## src/rtl/sensor_packet_framer_if.sv

```systemverilog
// sensor_packet_framer_if: sensor sample inputs, control inputs and the framed tx byte stream
interface sensor_packet_framer_if #(
    parameter int NUM_CH = 4,
    parameter int DATA_W = 16
);
    logic                     enable;
    logic [1:0]               power_mode;
    logic [NUM_CH-1:0]        ch_valid;
    logic [NUM_CH-1:0]        ch_urgent;
    logic [NUM_CH*DATA_W-1:0] ch_data;
    logic [NUM_CH-1:0]        ch_ready;
    logic                     ovr_clr;
    logic [NUM_CH-1:0]        overrun;
    logic [7:0]               tx_data;
    logic                     tx_valid;
    logic                     tx_ready;
    logic                     packet_sent;
    logic                     busy;
    modport slave (
        input  enable, power_mode, ch_valid, ch_urgent, ch_data, ovr_clr, tx_ready,
        output ch_ready, overrun, tx_data, tx_valid, packet_sent, busy
    );
    modport master (
        output enable, power_mode, ch_valid, ch_urgent, ch_data, ovr_clr, tx_ready,
        input  ch_ready, overrun, tx_data, tx_valid, packet_sent, busy
    );
endinterface

```

## src/rtl/sensor_packet_framer.sv

```systemverilog
// sensor_packet_framer: buffers one sample per channel, picks urgent-first then round-robin, frames each grant as a checksummed byte packet
module sensor_packet_framer #(
    parameter int         NUM_CH    = 4,
    parameter int         DATA_W    = 16,
    parameter logic [7:0] SYNC_BYTE = 8'hA5,
    parameter int         LOW_GAP   = 256
) (
    input logic                   clk,
    input logic                   rst,
    sensor_packet_framer_if.slave bus
);
    localparam int NB  = DATA_W / 8;
    localparam int LEN = 4 + NB;
    localparam int GW  = (LOW_GAP > 1) ? $clog2(LOW_GAP) : 1;

    typedef enum logic [1:0] {IDLE, SEND, GAP} state_t;

    state_t                        st_q, st_d;
    logic [NUM_CH-1:0]             full_q, full_d, urg_q, urg_d, ovr_q, ovr_d;
    logic [NUM_CH-1:0][DATA_W-1:0] data_q, data_d;
    logic [3:0]                    idx_q, idx_d;
    logic [7:0]                    seq_q, seq_d;
    logic [2:0]                    rr_q, rr_d, pch_q, pch_d;
    logic                          purg_q, purg_d;
    logic [DATA_W-1:0]             pdat_q, pdat_d;
    logic [GW-1:0]                 gcnt_q, gcnt_d;

    logic [NUM_CH-1:0] cap, elig, gmask;
    logic [7:0]        elig8, urg8;
    logic [2:0]        gnt, j;
    logic [DATA_W-1:0] psel;
    logic              grant, accept, last;
    logic [7:0]        hdr, csum, pay, cur;

    assign bus.ch_ready    = rst ? '0 : ({NUM_CH{bus.enable}} & ~full_q);
    assign bus.overrun     = ovr_q;
    assign bus.tx_valid    = st_q == SEND;
    assign bus.tx_data     = bus.tx_valid ? cur : 8'h00;
    assign bus.packet_sent = accept && last;
    assign bus.busy        = st_q != IDLE;
    assign cap    = bus.ch_valid & bus.ch_ready;
    assign accept = bus.tx_valid && bus.tx_ready;
    assign last   = idx_q == 4'(LEN - 1);
    assign grant  = st_q == IDLE && bus.enable && |elig;

    // Arbiter: lowest-index urgent buffer wins, otherwise round-robin starting at rr_q; sleep hides non-urgent buffers
    always_comb begin
        elig  = full_q & (bus.power_mode[1] ? urg_q : {NUM_CH{1'b1}});
        elig8 = 8'(elig);
        urg8  = 8'(urg_q);
        gnt   = '0;
        j     = '0;
        psel  = '0;
        for (int k = NUM_CH - 1; k >= 0; k--) begin
            j = 3'((int'(rr_q) + k) % NUM_CH);
            if (elig8[j]) gnt = j;
        end
        for (int k = NUM_CH - 1; k >= 0; k--) begin
            if (elig8[k] && urg8[k]) gnt = 3'(k);
        end
        for (int i = 0; i < NUM_CH; i++) begin
            if (gnt == 3'(i)) psel = data_q[i];
        end
        gmask = NUM_CH'(8'd1 << gnt);
    end

    // Current packet byte from the snapshot; checksum folds header, seq and payload
    always_comb begin
        hdr  = {purg_q, 4'b0000, pch_q};
        csum = hdr ^ seq_q;
        pay  = 8'h00;
        for (int b = 0; b < NB; b++) begin
            csum = csum ^ pdat_q[DATA_W-8-8*b +: 8];
            if (idx_q == 4'(3 + b)) pay = pdat_q[DATA_W-8-8*b +: 8];
        end
        cur = (idx_q == 4'd0) ? SYNC_BYTE :
              (idx_q == 4'd1) ? hdr :
              (idx_q == 4'd2) ? seq_q :
              last            ? csum : pay;
    end

    // Next state: channel buffers, overrun flags and the IDLE/SEND/GAP packet engine
    always_comb begin
        st_d   = st_q;
        idx_d  = idx_q;
        seq_d  = seq_q;
        rr_d   = rr_q;
        pch_d  = pch_q;
        purg_d = purg_q;
        pdat_d = pdat_q;
        gcnt_d = gcnt_q;
        data_d = data_q;
        urg_d  = urg_q;
        ovr_d  = (bus.ovr_clr ? '0 : ovr_q) | (bus.ch_valid & full_q);
        full_d = (full_q & ~(grant ? gmask : '0)) | cap;
        for (int i = 0; i < NUM_CH; i++) begin
            if (cap[i]) begin
                data_d[i] = bus.ch_data[i*DATA_W +: DATA_W];
                urg_d[i]  = bus.ch_urgent[i];
            end
        end
        case (st_q)
            IDLE: begin
                if (grant) begin
                    st_d   = SEND;
                    idx_d  = '0;
                    pch_d  = gnt;
                    purg_d = urg8[gnt];
                    pdat_d = psel;
                end
            end
            SEND: begin
                if (accept) begin
                    idx_d = last ? 4'd0 : idx_q + 4'd1;
                    if (last) begin
                        seq_d  = seq_q + 8'd1;
                        rr_d   = (pch_q == 3'(NUM_CH - 1)) ? 3'd0 : pch_q + 3'd1;
                        gcnt_d = '0;
                        st_d   = (bus.power_mode == 2'b01) ? GAP : IDLE;
                    end
                end
            end
            GAP: begin
                gcnt_d = gcnt_q + GW'(1);
                if (gcnt_q == GW'(LOW_GAP - 1)) st_d = IDLE;
            end
            default: st_d = IDLE;
        endcase
    end

    // State registers, cleared asynchronously
    always_ff @(posedge clk or posedge rst) begin
        if (rst) begin
            st_q   <= IDLE;
            full_q <= '0;
            urg_q  <= '0;
            ovr_q  <= '0;
            data_q <= '0;
            idx_q  <= '0;
            seq_q  <= '0;
            rr_q   <= '0;
            pch_q  <= '0;
            purg_q <= 1'b0;
            pdat_q <= '0;
            gcnt_q <= '0;
        end else begin
            st_q   <= st_d;
            full_q <= full_d;
            urg_q  <= urg_d;
            ovr_q  <= ovr_d;
            data_q <= data_d;
            idx_q  <= idx_d;
            seq_q  <= seq_d;
            rr_q   <= rr_d;
            pch_q  <= pch_d;
            purg_q <= purg_d;
            pdat_q <= pdat_d;
            gcnt_q <= gcnt_d;
        end
    end
endmodule

```

## src/flat_wrapper.sv

```systemverilog
// flat-port wrapper written by rule: the top's interface ports become plain ports
module sensor_packet_framer_flat 
#(
    parameter int         NUM_CH    = 4,
    parameter int         DATA_W    = 16,
    parameter logic [7:0] SYNC_BYTE = 8'hA5,
    parameter int         LOW_GAP   = 256
)
  (clk, rst, bus_enable, bus_power_mode, bus_ch_valid, bus_ch_urgent, bus_ch_data, bus_ovr_clr, bus_tx_ready, bus_ch_ready, bus_overrun, bus_tx_data, bus_tx_valid, bus_packet_sent, bus_busy);
  sensor_packet_framer_if #(.NUM_CH(NUM_CH), .DATA_W(DATA_W)) bus_i ();
  input logic clk;
  input logic rst;
  input wire logic [$bits(bus_i.enable)-1:0] bus_enable;
  input wire logic [$bits(bus_i.power_mode)-1:0] bus_power_mode;
  input wire logic [$bits(bus_i.ch_valid)-1:0] bus_ch_valid;
  input wire logic [$bits(bus_i.ch_urgent)-1:0] bus_ch_urgent;
  input wire logic [$bits(bus_i.ch_data)-1:0] bus_ch_data;
  input wire logic [$bits(bus_i.ovr_clr)-1:0] bus_ovr_clr;
  input wire logic [$bits(bus_i.tx_ready)-1:0] bus_tx_ready;
  output wire logic [$bits(bus_i.ch_ready)-1:0] bus_ch_ready;
  output wire logic [$bits(bus_i.overrun)-1:0] bus_overrun;
  output wire logic [$bits(bus_i.tx_data)-1:0] bus_tx_data;
  output wire logic [$bits(bus_i.tx_valid)-1:0] bus_tx_valid;
  output wire logic [$bits(bus_i.packet_sent)-1:0] bus_packet_sent;
  output wire logic [$bits(bus_i.busy)-1:0] bus_busy;
  assign bus_i.enable = bus_enable;
  assign bus_i.power_mode = bus_power_mode;
  assign bus_i.ch_valid = bus_ch_valid;
  assign bus_i.ch_urgent = bus_ch_urgent;
  assign bus_i.ch_data = bus_ch_data;
  assign bus_i.ovr_clr = bus_ovr_clr;
  assign bus_i.tx_ready = bus_tx_ready;
  assign bus_ch_ready = bus_i.ch_ready;
  assign bus_overrun = bus_i.overrun;
  assign bus_tx_data = bus_i.tx_data;
  assign bus_tx_valid = bus_i.tx_valid;
  assign bus_packet_sent = bus_i.packet_sent;
  assign bus_busy = bus_i.busy;
  sensor_packet_framer #(.NUM_CH(NUM_CH), .DATA_W(DATA_W), .SYNC_BYTE(SYNC_BYTE), .LOW_GAP(LOW_GAP)) u_core (.clk(clk), .rst(rst), .bus(bus_i));
endmodule
```

## config.mk

```make
export PLATFORM = asap7
export DESIGN_NAME = sensor_packet_framer_flat
export DESIGN_NICKNAME = d
export VERILOG_FILES = /design/src/rtl/sensor_packet_framer_if.sv /design/src/rtl/sensor_packet_framer.sv /design/src/flat_wrapper.sv
export SDC_FILE = /design/constraint.sdc
export NUM_CORES = 1
export LEC_CHECK = 0
export ABC_AREA = 1
export BUFFER_PORTS_ARGS = -buffer_cell BUFx2_ASAP7_75t_R
export CAP_MARGIN = 10
export CORE_ASPECT_RATIO = 1.25
export CORE_UTILIZATION = 55
export CORNER = WC
export CTS_CLUSTER_SIZE = 40
export DETAILED_ROUTE_END_ITERATION = 7
export PLACE_DENSITY = 0.9
export SYNTH_ARGS = -nofsm -noshare
export SYNTH_HDL_FRONTEND = slang
export SYNTH_SLANG_ARGS = --single-unit
```

## constraint.sdc

```tcl
# times in ps, capacitances in fF
create_clock -name clk -period 4190 [get_ports clk]
set_input_delay 838 -clock clk [delete_from_list [all_inputs] [get_ports clk]]
set_output_delay 838 -clock clk [all_outputs]
set_load 5 [all_outputs]
```

After elaboration in Yosys (flattened, before gate mapping)
Cells that the tools add are included.
{"block": "word_totals", "word_cells": 133, "out_inout_bits": 19, "inputBits": 79, "regBits": 120}
{"block": "op_classes", "reduce_logical": 23, "order_cmp": 5, "n_eq_ne": 17, "n_mux": 47, "addsub": 7, "n_shift": 1, "bitwise_logic": 15}
{"op": "8-bit 2-to-1 mux", "count": 9}
{"op": "16-bit 2-to-1 mux", "count": 4}
{"op": "4-bit 2-to-1 mux", "count": 7}
{"op": "3-bit 2-to-1 mux", "count": 8}
{"op": "8-bit bitwise XOR", "count": 3}
{"op": "4-bit AND", "count": 5}
{"op": "8-bit by 1-bit adder with 8-bit output (second input constant)", "count": 2}
{"op": "3-bit by 4-bit < comparator with 1-bit output (second input constant)", "count": 4}
{"op": "8-bit case mux with 2 select lines", "count": 1}
{"op": "1-bit binary-select mux with 3-bit select", "count": 4}
{"op": "2-bit 2-to-1 mux", "count": 6}
{"op": "3-bit by 2-bit equality test with 1-bit output (second input constant)", "count": 3}
{"op": "3-bit AND reduction", "count": 3}
{"op": "4-bit by 2-bit equality test with 1-bit output (second input constant)", "count": 2}
{"op": "4-bit by 3-bit equality test with 1-bit output (second input constant)", "count": 2}
{"op": "8-bit equality test (second input constant)", "count": 1}
{"op": "1-bit logical AND", "count": 8}
{"op": "4-bit NOT", "count": 2}
{"op": "4-bit bitwise OR", "count": 2}
{"op": "4-bit case mux with 2 select lines", "count": 1}
{"op": "2-bit case mux with 3 select lines", "count": 1}
{"op": "2-bit nonzero test", "count": 3}
{"op": "2-bit OR reduction", "count": 3}
{"op": "1-bit 2-to-1 mux", "count": 5}
{"op": "other kinds (19)", "count": 26}

Longest topological paths before layout
Gate-level depths: netlist (run 1).
{"block": "depth", "word_depth": 18, "ltp_mapped": 15, "mapped_depth_nobuf": 13}

Worst setup path before layout (run 1)
Ideal clock, no wire load.
{"block": "synth_timing", "path_type": "input port to output port", "start": "in rst", "end": "out bus_ch_ready[2]", "t_required_ps": 3352.0, "slack_ps": 1596.8, "n_path_buf": 1, "path_stages": 4, "t_arrival_ps": 1755.2, "path_cell_list": "INVx1 NAND2x1 NOR2x1 BUFx2"}
{"block": "synth_via", "elab_chain_cells": 1}
{"item": "from (decl)", "line": "flat_wrapper.sv:12", "text": "input logic rst;"}
{"item": "4-bit 2-to-1 mux", "line": "sensor_packet_framer.sv:35", "text": "assign bus.ch_ready = rst ? '0 : ({NUM_CH{bus.enable}} & ~full_q);"}
{"item": "to (decl)", "line": "flat_wrapper.sv:20", "text": "output wire logic [$bits(bus_i.ch_ready)-1:0] bus_ch_ready;"}
No other way between the ends.

Final worst setup path (run 1)
Ends and elaborated chain as after synthesis.

==> results.md, run 1 <==
- Mapped Cells: 746
- WS Path Type: in -> out
- Initial Util: around 56%
- Yosys warnings: 1
- Number of max-cap violations: 0
- Area after DPL: 116 µm²
- Via density: 6.74
- RSZ-0062 raised after global routing: no
- Grt ovf: 0
- Slew HR: 16.9%
- Crit path launch: rst
- Placed Instances: 1046
- # rows: 56
- Hold_ws: around 100 ps
- Crit path buffers/inverters: 4
- DIE AREA: about 240 µm²
- Worst path max stage delay: 73 ps
- Resize count post-CTS: 0
- Cell family with most CP delay: buffers and inverters
- DRT M2 WL: 655 µm
- Routed length on M3: approximately 1100 µm
- Critical Path AT: 1185 ps
- Critical Path Sink: bus_ch_ready[2]
- NumNets Final: about 1000
- Vias in the first global route: 6882
- Post-route antenna net violation count: 0
- Setup violators final: 0
- Clk_skew: 8.82 ps
- Largest family of logic cells by synthesized area: simple AND/OR/NAND/NOR gates
- CP Max Fanout: 48
- Worst-Skew Late Latency: 125 ps
- Post-Route Setup TNS: 0 ps
- CTS tree: done
- Largest net degree at the start of global routing: 74
- Root buffer cell: BUFx4
- Share of cells above drive strength 1: about a quarter
- Leakage Power: 1100 nW
- Worst hold-check path type: reg -> reg
- Num Clock Sinks: roughly 120
- Post-route minimum period: 2023 ps
- Simple logic cell fraction of the synthesized area: around a quarter
- Syn Area/Cell: around 0.14 µm²
- H-tree Lvls: 4
- Antenna cells: 0
- Final number of hold-violating endpoints: 0
- CP required: 3352 ps
- I/O pin total: 98
- Hold-fix buffers, CTS: 0
- Finished Cell Area: 121 µm²
- Crit path top cell by count: BUFx2
- CP endpoint kind: primary output
- Startpoint Class: primary input
- XOR/XNOR Fraction of Synth Area: 3.78%
- Cell count along the critical path: 6
- Worst Reg-to-Reg Cells: 14
- Sequential area share after synthesis: 44.1%
- Crit share post-route: 48.3%
- PD cells: 1460 mW/mm²
- GPL Wtd Cong: approximately 0.56
- Max-slew violation count: 0
- Area growth syn-to-layout: 18.1%
- DR WL M4: 224 µm
- Vias: just over 7000
- Non-filler cells in the finished layout: between 1000 and 1500
- Global Route Usage Sum: 10.6%
- Slowest stage cell on the critical path: NAND2x1
- Die H: 17.2 µm
- Fmax: 0.494 GHz
- Compound-Gate Fraction of Synth Area: 20.3%
- R2R Path Start: u_core.rr_q[0]
- Drt drc: 0
- Total core area: 184 µm²
- IO Port Bufs: 97
- Distinct cells, synth: 31
- CTS clock-pin slew for the worst setup and hold paths: 22 ps
- WL/cell: 1.90 µm
- Setup Buffers After CTS: 0
- TritonCTS Buffers: 17
- Die width: 14.2 µm
- DR iter-0 viols: 144
- Actual slew at the worst max-slew pin: 266 ps
- RR Endpoint: u_core.pdat_q[11]
- DRT Pass-1 Iters: 3
- FF+latch count, synth: 119
- Synthesized area: between 100 and 150 µm²
- Clock Path Buffers: 2
- First-pass GRT wire length: 3300 µm
- Total Wirelength: 2050 µm
- Crit-path cells: BUFx2 -> INVx4 -> NAND2x1 -> NOR2x1 -> BUFx2 -> BUFx2
- Worst vdd rail ir drop: 0.514 mV
- Adder-cell share of the synthesized area: 0%
- Status: finished clean
- Dpl hpwl: 1550 µm
- Reg-to-reg slack, setup: 3369 ps
- Total power: about 180 µW
cells by family after synthesis:
family                 Yosys count
flip-flops                     119
XOR/XNOR                        24
AND/OR/NAND/NOR                274
AO/OA/AOI/OAI                  195
other                            1
buffers and inverters          133
layer usage:
metal | part of all wire [%] | vias up | global-route usage, %
M1 | - | 2722 | -
M2 | 32 | 3951 | 23.2
M3 | 53 | 513 | 22.7
M4 | 11 | 81 | 2.83
M5 | 3.5 | 0 | 3.17
M6 | 0 | 0 | 0
M7 | 0 | - | 0
flip-flops by register name (all words and copies together) (netlist names), 2 cells and up:
name                flops
u_core.data_q          64
u_core.pdat_q          16
u_core.gcnt_q           8
u_core.seq_q            8
u_core.bus.overrun      4
u_core.full_q           4
u_core.idx_q            4
u_core.urg_q            4
u_core.pch_q            2
u_core.rr_q             2
u_core.st_q             2
metrics by stage:
stage	util, %	worst slack, ps
2_1_floorplan	-	1597
6_report	65.8	2167
3_3_place_gp	63.0	2171
4_1_cts	65.8	2172
5_1_grt	65.8	2150
3_5_place_dp	63.0	2173
Yosys cell counts:
library cell | n | area share (%)
AO21x1 | 56 | 4.8
OA21x2 | 43 | 4.3
XNOR2x1 | 1 | 0.17
AND5x1 | 2 | 0.23
OAI21x1 | 18 | 2.1
BUFx3 | 4 | 0.34
TIEHIx1 | 1 | 0.043
AO32x1 | 7 | 0.80
AND4x1 | 1 | 0.10
XNOR2x2 | 2 | 0.31
BUFx6f | 2 | 0.29
NAND2x1 | 96 | 8.2
AOI21x1 | 57 | 6.5
INVx2 | 3 | 0.17
OA211x2 | 4 | 0.46
NOR2x1 | 66 | 5.6
NAND3x1 | 17 | 2.7
OR2x2 | 10 | 0.86
AOI22x1 | 1 | 0.14
BUFx2 | 29 | 2.1
BUFx5 | 1 | 0.11
OR3x1 | 10 | 0.86
OA22x2 | 5 | 0.71
INVx1 | 94 | 4.0
AND2x2 | 22 | 1.9
XOR2x2 | 21 | 3.3
AND3x1 | 45 | 3.8
DFFASRHQNx1 | 119 | 44
NOR3x1 | 1 | 0.16
AO22x1 | 4 | 0.51
OR4x1 | 4 | 0.40
where the power goes:
part | internal, mW | leakage [nW] | switching [mW]
logic | 0.0392 | 709 | 0.0541
clock network | 0.0169 | 102 | 0.0119
registers | 0.0438 | 292 | 0.00927
cell type report:
class / count / area, µm²
fillers: 934 / 62.9
multi-input cells: 493 / 50.0
clock inverters: 11 / 1.08
well taps: 112 / 3.27
inverters: 97 / 4.34
repair buffers: 106 / 7.77
clock buffers: 21 / 4.05
tie cells: 119 / 5.21
flip-flops and latches: 119 / 45.1
worst min-delay path by stage:
stage | to | depth (start not counted) | startpoint | slack [ps]
5_1_grt | u_core.bus.overrun[2] | 2 | u_core.bus.overrun[2] | 104
3_3_place_gp | u_core.bus.overrun[2] | 2 | u_core.bus.overrun[2] | 101
3_5_place_dp | u_core.bus.overrun[2] | 2 | u_core.bus.overrun[2] | 102
4_1_cts | u_core.bus.overrun[2] | 2 | u_core.bus.overrun[2] | 102
6_report | u_core.pdat_q[5] | 2 | u_core.data_q[21] | 102
2_1_floorplan | u_core.data_q[0] | 2 | u_core.data_q[0] | 99
layout by cell type, fill, tap and decap left out, drive strengths merged:
cell type,instances
AOI22,1
OR3,10
TIEHI,119
OA21,43
AOI21,57
AND2,22
NAND3,17
OA211,4
OR4,4
AND3,45
XOR2,21
AND5,2
BUF,127
OAI21,18
AO32,7
NOR2,66
OA22,5
AO21,56
NAND2,96
DFFASRHQN,119
AND4,1
XNOR2,3
AO22,4
INV,108
OR2,10
NOR3,1
tightest hold or removal path, cell delays in order, from the launching register on:
cell	delay (ps)
DFFASRHQNx1	85
OR3x1	31
AOI21x1	15
Note: power is estimated with default switching activity, not from simulation.
==> run 2, diff against run 1 <==
--- a/config.mk
+++ b/config.mk
@@ -5,7 +5,7 @@
 export SDC_FILE = /design/constraint.sdc
 export NUM_CORES = 1
 export LEC_CHECK = 0
-export ABC_AREA = 1
+export ABC_AREA = 0
 export BUFFER_PORTS_ARGS = -buffer_cell BUFx2_ASAP7_75t_R
 export CAP_MARGIN = 10
 export CORE_ASPECT_RATIO = 1.25
==> constraint.sdc (replaced) <==
# times in ps, capacitances in fF
create_clock -name clk -period 1880 [get_ports clk]
set_input_delay 376 -clock clk [delete_from_list [all_inputs] [get_ports clk]]
set_output_delay 376 -clock clk [all_outputs]
set_load 5 [all_outputs]
==> results.md, run 2 <==
- Clk_skew: 7.68 ps (-1.14 ps)
- DIE AREA: 236 µm² (-3.8%)
- NumNets Final: 955 (-7.5%)
- Initial Util: 56.5% (+0.82 points)
- CP required: 1504 ps (-1848 ps)
- I/O pin total: 98 (unchanged)
- CP endpoint kind: primary output
- Antenna cells: 0 (unchanged)
- Vias: 7050 (-3.0%)
- CTS tree: done
- Share of cells above drive strength 1: 37.5% (+12 points)
- Total Wirelength: 1990 µm (-2.7%)
- Worst hold-check path type: reg -> reg
- Area growth syn-to-layout: 17.7%
- Final number of hold-violating endpoints: 0 (unchanged)
- Slew HR: 23.4% (+6.5 points)
- Fill cell count: 859 (-8.0%)
- Post-route antenna net violation count: 0 (unchanged)
- Num Clock Sinks: 119 (unchanged)
- Grt ovf: 0 (unchanged)
- Worst-Skew Late Latency: 121 ps (-3 ps)
- Finished Cell Area: 115 µm² (-4.7%)
- Register Area: 45.1 µm² (unchanged)
- Clock Path Buffers: 2 (unchanged)
- WL/cell: 1.99 µm (+5.2%)
- Startpoint Class: primary input
- Max reg flops: 64 (unchanged)
- # rows: 54 (-3.6%)
- DR iter-0 viols: 291 (+100%)
- Vias in the first global route: 6549 (-4.8%)
- Hold-fix buffers, CTS: 0 (unchanged)
- Top post-synthesis cells by area: DFFASRHQNx1, OA21x2, AO21x1
- WS Path Type: in -> out
- Top-count cell post-synth: DFFASRHQNx1
- Drt drc: 0 (unchanged)
- CP Max Fanout: 52 (+8.3%)
- Sw Share: 35.6% (-7.1 points)
- P_int: 243 µW (+140%)
- Actual slew at the worst max-slew pin: 245 ps (-20.7 ps)
- Largest net degree at the start of global routing: 73 (-1.4%)
- Via density: 7.07 (+4.9%)
- Yosys warnings: 1 (unchanged)
- Setup violators final: 0 (unchanged)
- Share of power burned in registers: 32.7% (+2.4 points)
- Adder-cell share of the synthesized area: 0% (unchanged)
- PD cells: 3290 mW/mm² (+130%)
- Global Route Usage Sum: 10.5% (-0.15 points)
- Syn Area/Cell: 0.144 µm² (+5.1%)
- Die width: 13.9 µm (-1.9%)
- Post-Route Setup TNS: 0 ps (unchanged)
- Multi-input gate area: 45.5 µm² (-8.9%)
- Max-slew violation count: 0 (unchanged)
- Mapped Cells: 679 (-9.0%)
- CTS clock-pin slew for the worst setup and hold paths: 21 ps (about the same)
- TritonCTS Buffers: 17 (unchanged)
- Comb power frac: 50.0% (-3.3 points)
- FF+latch count, synth: 119 (unchanged)
- Top reg by flops: u_core.data_q
- Setup Buffers After CTS: 0 (unchanged)
- IO Port Bufs: 97 (unchanged)
- Async set-reset flop share out of synthesis: 100% (unchanged)
- Resize count post-CTS: 0 (unchanged)
- Clock network power share: 17.3% (+0.9 points)
- Top Registers: u_core.data_q: 64 flops, u_core.pdat_q: 16 flops
- Post-route minimum period: 1096 ps
- First-pass GRT wire length: 3140 µm (-4.8%)
- Hold_ws: 90.2 ps (-11.5 ps)
- Total core area: 173 µm² (-5.7%)
- Synthesized area: 97.9 µm² (-4.3%)
- Worst vdd rail ir drop: 1.02 mV (+99%)
- Sequential area share after synthesis: 46.1% (+2.0 points)
- Largest family of logic cells by synthesized area: compound AO/OA/AOI/OAI gates
- Compound-Gate Fraction of Synth Area: 30.0% (+9.7 points)
- H-tree Lvls: 4 (unchanged)
- Yosys top cell area share: 46.1% (+2.0 points)
- Area after DPL: 110 µm² (-5.0%)
- Root buffer cell: BUFx4
- XOR/XNOR Fraction of Synth Area: 4.26% (+0.48 points)
- Status: finished clean
- Commonest non-fill, non-tap cells in the layout: DFFASRHQNx1, TIEHIx1, OA21x2, BUFx2, AO21x1
- DRT Pass-1 Iters: 4 (+1)
- Critical Path AT: 720 ps (-465 ps)
- Leakage Power: 1060 nW (-3.7%)
- Area leader, netlist: DFFASRHQNx1
- Ys flop type: DFFASRHQNx1
- Total power: 379 µW (+110%)
- Dpl hpwl: 1490 µm (-4.0%)
- Commonest cells in the synthesized netlist: DFFASRHQNx1, OA21x2, AO21x1, INVx1, NAND2x1
- Crit share post-route: 58.3%
- Distinct cells, synth: 35 (+13%)
- Die H: 16.9 µm (-1.9%)
- Number of max-cap violations: 0 (unchanged)
- Reg-to-reg slack, setup: 1224 ps (-2145 ps)
- Fmax: around 0.91 GHz
- Simple logic cell fraction of the synthesized area: 12.3% (-13 points)
- Switching pwr: 135 µW (+79%)
- GPL Wtd Cong: 0.611 (+8.5%)
- RSZ-0062 raised after global routing: no
[run 2: cell types whose count changed after synthesis, sizes merged, moves of 6 or more]
cell,change
NAND2,-30
XOR2,-11
OA211,+16
AO221,+19
AOI21,-51
NAND3,-17
OA21,+61
XNOR2,+13
INV,-20
AO21,+43
BUF,+6
NOR2,-60
AND3,-33
[run 2: cells by family (layout without fill, tap and decap cells)]
logic type,count (synthesis),count (layout)
buffers and inverters,119,211
other,1,119
AO/OA/AOI/OAI,279,279
AND/OR/NAND/NOR,135,135
flip-flops,119,119
XOR/XNOR,26,26
[run 2: final timing paths]
| check | end | startpoint | cells after the start |
|---|---|---|---|
| min reg2reg | u_core.gcnt_q[6] | u_core.gcnt_q[6] | 1 |
| max in group asynchronous | u_core.seq_q[5] | rst | 3 |
| max | bus_ch_ready[1] | rst | 4 |
| max reg2reg | u_core.purg_q | u_core.full_q[3] | 7 |
| min | u_core.gcnt_q[6] | u_core.gcnt_q[6] | 1 |
| min in group asynchronous | u_core.data_q[26] | rst | 2 |
[run 2: layout make-up]
type                    count  share of cell area [%]
repair buffers            102                    6.50
inverters                  77                    2.96
clock buffers              23                    3.94
flip-flops and latches    119                    39.2
clock inverters             9                   0.633
tie cells                 119                    4.52
multi-input cells         440                    39.5
well taps                 108                    2.73
[run 2: per-stage QoR]
stage / cells / setup WS [ps] / utilization, %
global route: 997 / 773 / 66.5
global placement: 965 / 792 / 63.4
finish: 997 / 784 / 66.5
detailed placement: 965 / 790 / 63.4
floorplan: 797 / 303 / -
CTS: 997 / 789 / 66.5
[run 2: power groups by stage]
| stage | clock network [mW] | logic, mW | registers (mW) |
|---|---|---|---|
| after floorplan | 0 | 0.178 | 0.120 |
| after global placement | 0 | 0.185 | 0.124 |
| after detailed placement | 0 | 0.187 | 0.125 |
| after CTS | 0.0659 | 0.188 | 0.124 |
| after global routing | 0.0678 | 0.197 | 0.126 |
| final | 0.0655 | 0.189 | 0.124 |
[run 2: per-layer routing]
layer | GRT usage (%) | wire, µm | vias up
M1 | - | - | 2606
M2 | 22.0 | 625 | 3788
M3 | 22.2 | 1020 | 574
M4 | 3.03 | 253 | 82
M5 | 3.89 | 92 | 0
M6 | 0 | 0 | 0
M7 | 0 | 0 | -
[run 2: critical path, cell delays in order]
cell    delay (ps)
BUFx2           29
INVx4           66
AND3x1         144
BUFx2           80
==> run 3, diff against run 2 <==
--- a/config.mk
+++ b/config.mk
@@ -5,7 +5,7 @@
 export SDC_FILE = /design/constraint.sdc
 export NUM_CORES = 1
 export LEC_CHECK = 0
-export ABC_AREA = 0
+export ABC_AREA = 1
 export BUFFER_PORTS_ARGS = -buffer_cell BUFx2_ASAP7_75t_R
 export CAP_MARGIN = 10
 export CORE_ASPECT_RATIO = 1.25
==> constraint.sdc (replaced) <==
# times in ps, capacitances in fF
create_clock -name clk -period 1050 [get_ports clk]
set_input_delay 210 -clock clk [delete_from_list [all_inputs] [get_ports clk]]
set_output_delay 210 -clock clk [all_outputs]
set_load 5 [all_outputs]
==> results.md, run 3 (synthesis gave the netlist of run 1 again) <==
- First-pass GRT wire length: 3420 µm (+8.9%)
- NumNets Final: 1031 (+8.0%)
- Antenna cells: 0 (unchanged)
- DRT Pass-1 Iters: 3 (-1)
- WL/cell: 1.98 µm (-0.68%)
- Vias: 7368 (+4.5%)
- Register Area: 45.1 µm² (unchanged)
- CP required: 840 ps (-664 ps)
- Post-Route Setup TNS: 0 ps (unchanged)
- Hold_ws: 102 ps (+11.4 ps)
- CTS tree: done
- Global Route Usage Sum: 11.1% (+0.61 points)
- H-tree Lvls: 4 (unchanged)
- Worst hold-check path type: reg -> reg
- CP endpoint kind: primary output
- Max-slew violation count: 0 (unchanged)
- Largest net degree at the start of global routing: 62 (-15%)
- Via density: 6.84 (-3.3%)
- Vias in the first global route: 6948 (+6.1%)
- DR WL M4: 220 µm (-13%)
- Top Registers: u_core.data_q: 64 flops, u_core.pdat_q: 16 flops
- Initial Util: 55.7% (-0.82 points)
- Drt drc: 0 (unchanged)
- Max reg flops: 64 (unchanged)
- Post-route antenna net violation count: 0 (unchanged)
- I/O pin total: 98 (unchanged)
- Crit path launch: u_core.idx_q[0]
- Grt ovf: 0 (unchanged)
- Commonest non-fill, non-tap cells in the layout: DFFASRHQNx1, TIEHIx1, BUFx2, NAND2x1, INVx1
- RSZ-0062 raised after global routing: no
- Die width: 14.2 µm (+1.9%)
- TritonCTS Buffers: 17 (unchanged)
- GPL Wtd Cong: 0.566 (-7.3%)
- Final number of hold-violating endpoints: 0 (unchanged)
- Leakage Power: 1100 nW (+3.8%)
- Hold-fix buffers, CTS: 0 (unchanged)
- R2R Path Start: u_core.rr_q[0]
- Routed length on M3: 1130 µm (+11%)
- Total Wirelength: 2130 µm (+7.3%)
- Resize count post-CTS: 0 (unchanged)
- Setup Buffers After CTS: 0 (unchanged)
- CP Max Fanout: 13 (-75%)
- Number of max-cap violations: 0 (unchanged)
- Post-route minimum period: 865 ps
- Share of cells above drive strength 1: 25.8% (-12 points)
- # rows: 56 (+3.7%)
- Area growth syn-to-layout: 18.1%
- Worst-Skew Late Latency: 125 ps (+4 ps)
- Multi-input gate area: 50.0 µm² (+9.8%)
- Worst vdd rail ir drop: 1.64 mV (+60%)
- CTS clock-pin slew for the worst setup and hold paths: 22 ps (about the same)
- Startpoint Class: flip-flop
- Status: finished clean
- Root buffer cell: BUFx4
- Total core area: 184 µm² (+6.1%)
- Actual slew at the worst max-slew pin: 274 ps (+28.4 ps)
- WS Path Type: reg -> out
- Hold path startpoint: u_core.bus.overrun[1]
- Final Util: 65.8% (-0.73 points)
- Fill cell count: 899 (+4.7%)
- Dpl hpwl: 1630 µm (+9.3%)
- DR iter-0 viols: 176 (-40%)
- IO Port Bufs: 97 (unchanged)
- DRT M2 WL: 725 µm (+16%)
- Crit share post-route: 82.4%
- Clk_skew: 8.14 ps (+0.462 ps)
- Die H: 17.2 µm (+2.0%)
- Setup violators final: 0 (unchanged)
- DIE AREA: 245 µm² (+3.9%)
- Num Clock Sinks: 119 (unchanged)
- Critical Path AT: 655 ps (-64 ps)
- Fmax: ~1.2 GHz
- Slew HR: 14.5% (-8.9 points)
- PD cells: 5850 mW/mm² (+78%)
- Clock Path Buffers: 2 (unchanged)
- Top reg by flops: u_core.data_q
[run 3: cell count changes in the layout (fill, tap and decap cells not counted), sizes merged, moves of 16 or more]
cell	before	now
INV	86	106
NOR2	6	66
NAND3	0	17
OA21	104	43
AO21	99	56
AOI21	6	57
AO221	19	0
OA211	20	4
AND3	12	45
NAND2	66	96
[run 3: worst max-delay path: stages (launching register included)]
cell and delay [ps]:
DFFASRHQNx1 132, INVx1 43, AND4x1 139, OAI21x1 44
AO21x1 40, OA211x2 54, AOI21x1 21, BUFx2 52
[run 3: per-stage QoR]
stage / power (mW) / cell area [µm²] / instances / worst slack, ps
floorplan: 0.538 / 107 / 864 / 74.5
global placement: 0.582 / 116 / 1045 / 288
detailed placement: 0.588 / 116 / 1045 / 276
CTS: 0.704 / 121 / 1077 / 190
global route: 0.729 / 121 / 1077 / 162
finish: 0.706 / 121 / 1077 / 185
[run 3: path summary, 6_finish.rpt]
check / to / slack [ps] / cells after the start
setup / recovery: bus_tx_data[5] / 185 / 7
hold / removal: u_core.bus.overrun[1] / 102 / 2
setup reg to reg: u_core.pdat_q[11] / 331 / 13
hold reg to reg: u_core.bus.overrun[1] / 102 / 2
max in group asynchronous: u_core.rr_q[0] / 707 / 3
min in group asynchronous: u_core.gcnt_q[2] / 128 / 2
[run 3: layout make-up]
cell class	count	area share, %
multi-input cells	493	41.4
flip-flops and latches	119	37.3
repair buffers	105	6.37
tie cells	119	4.31
clock buffers	23	3.65
inverters	97	3.61
well taps	112	2.70
clock inverters	9	0.628
[run 3: layer usage]
layer	vias up	global-route usage, %	share of wire (%)
M5	0	2.99	2.9
M1	2718	-	-
M2	4079	24.4	34
M3	506	23.5	53
M7	-	0	0
M6	0	0	0
M4	65	3.38	10
[run 3: power breakdown]
group	switching (mW)	internal, mW
logic	0.219	0.157
clock network	0.0450	0.0707
registers	0.0390	0.175
total	0.303	0.402
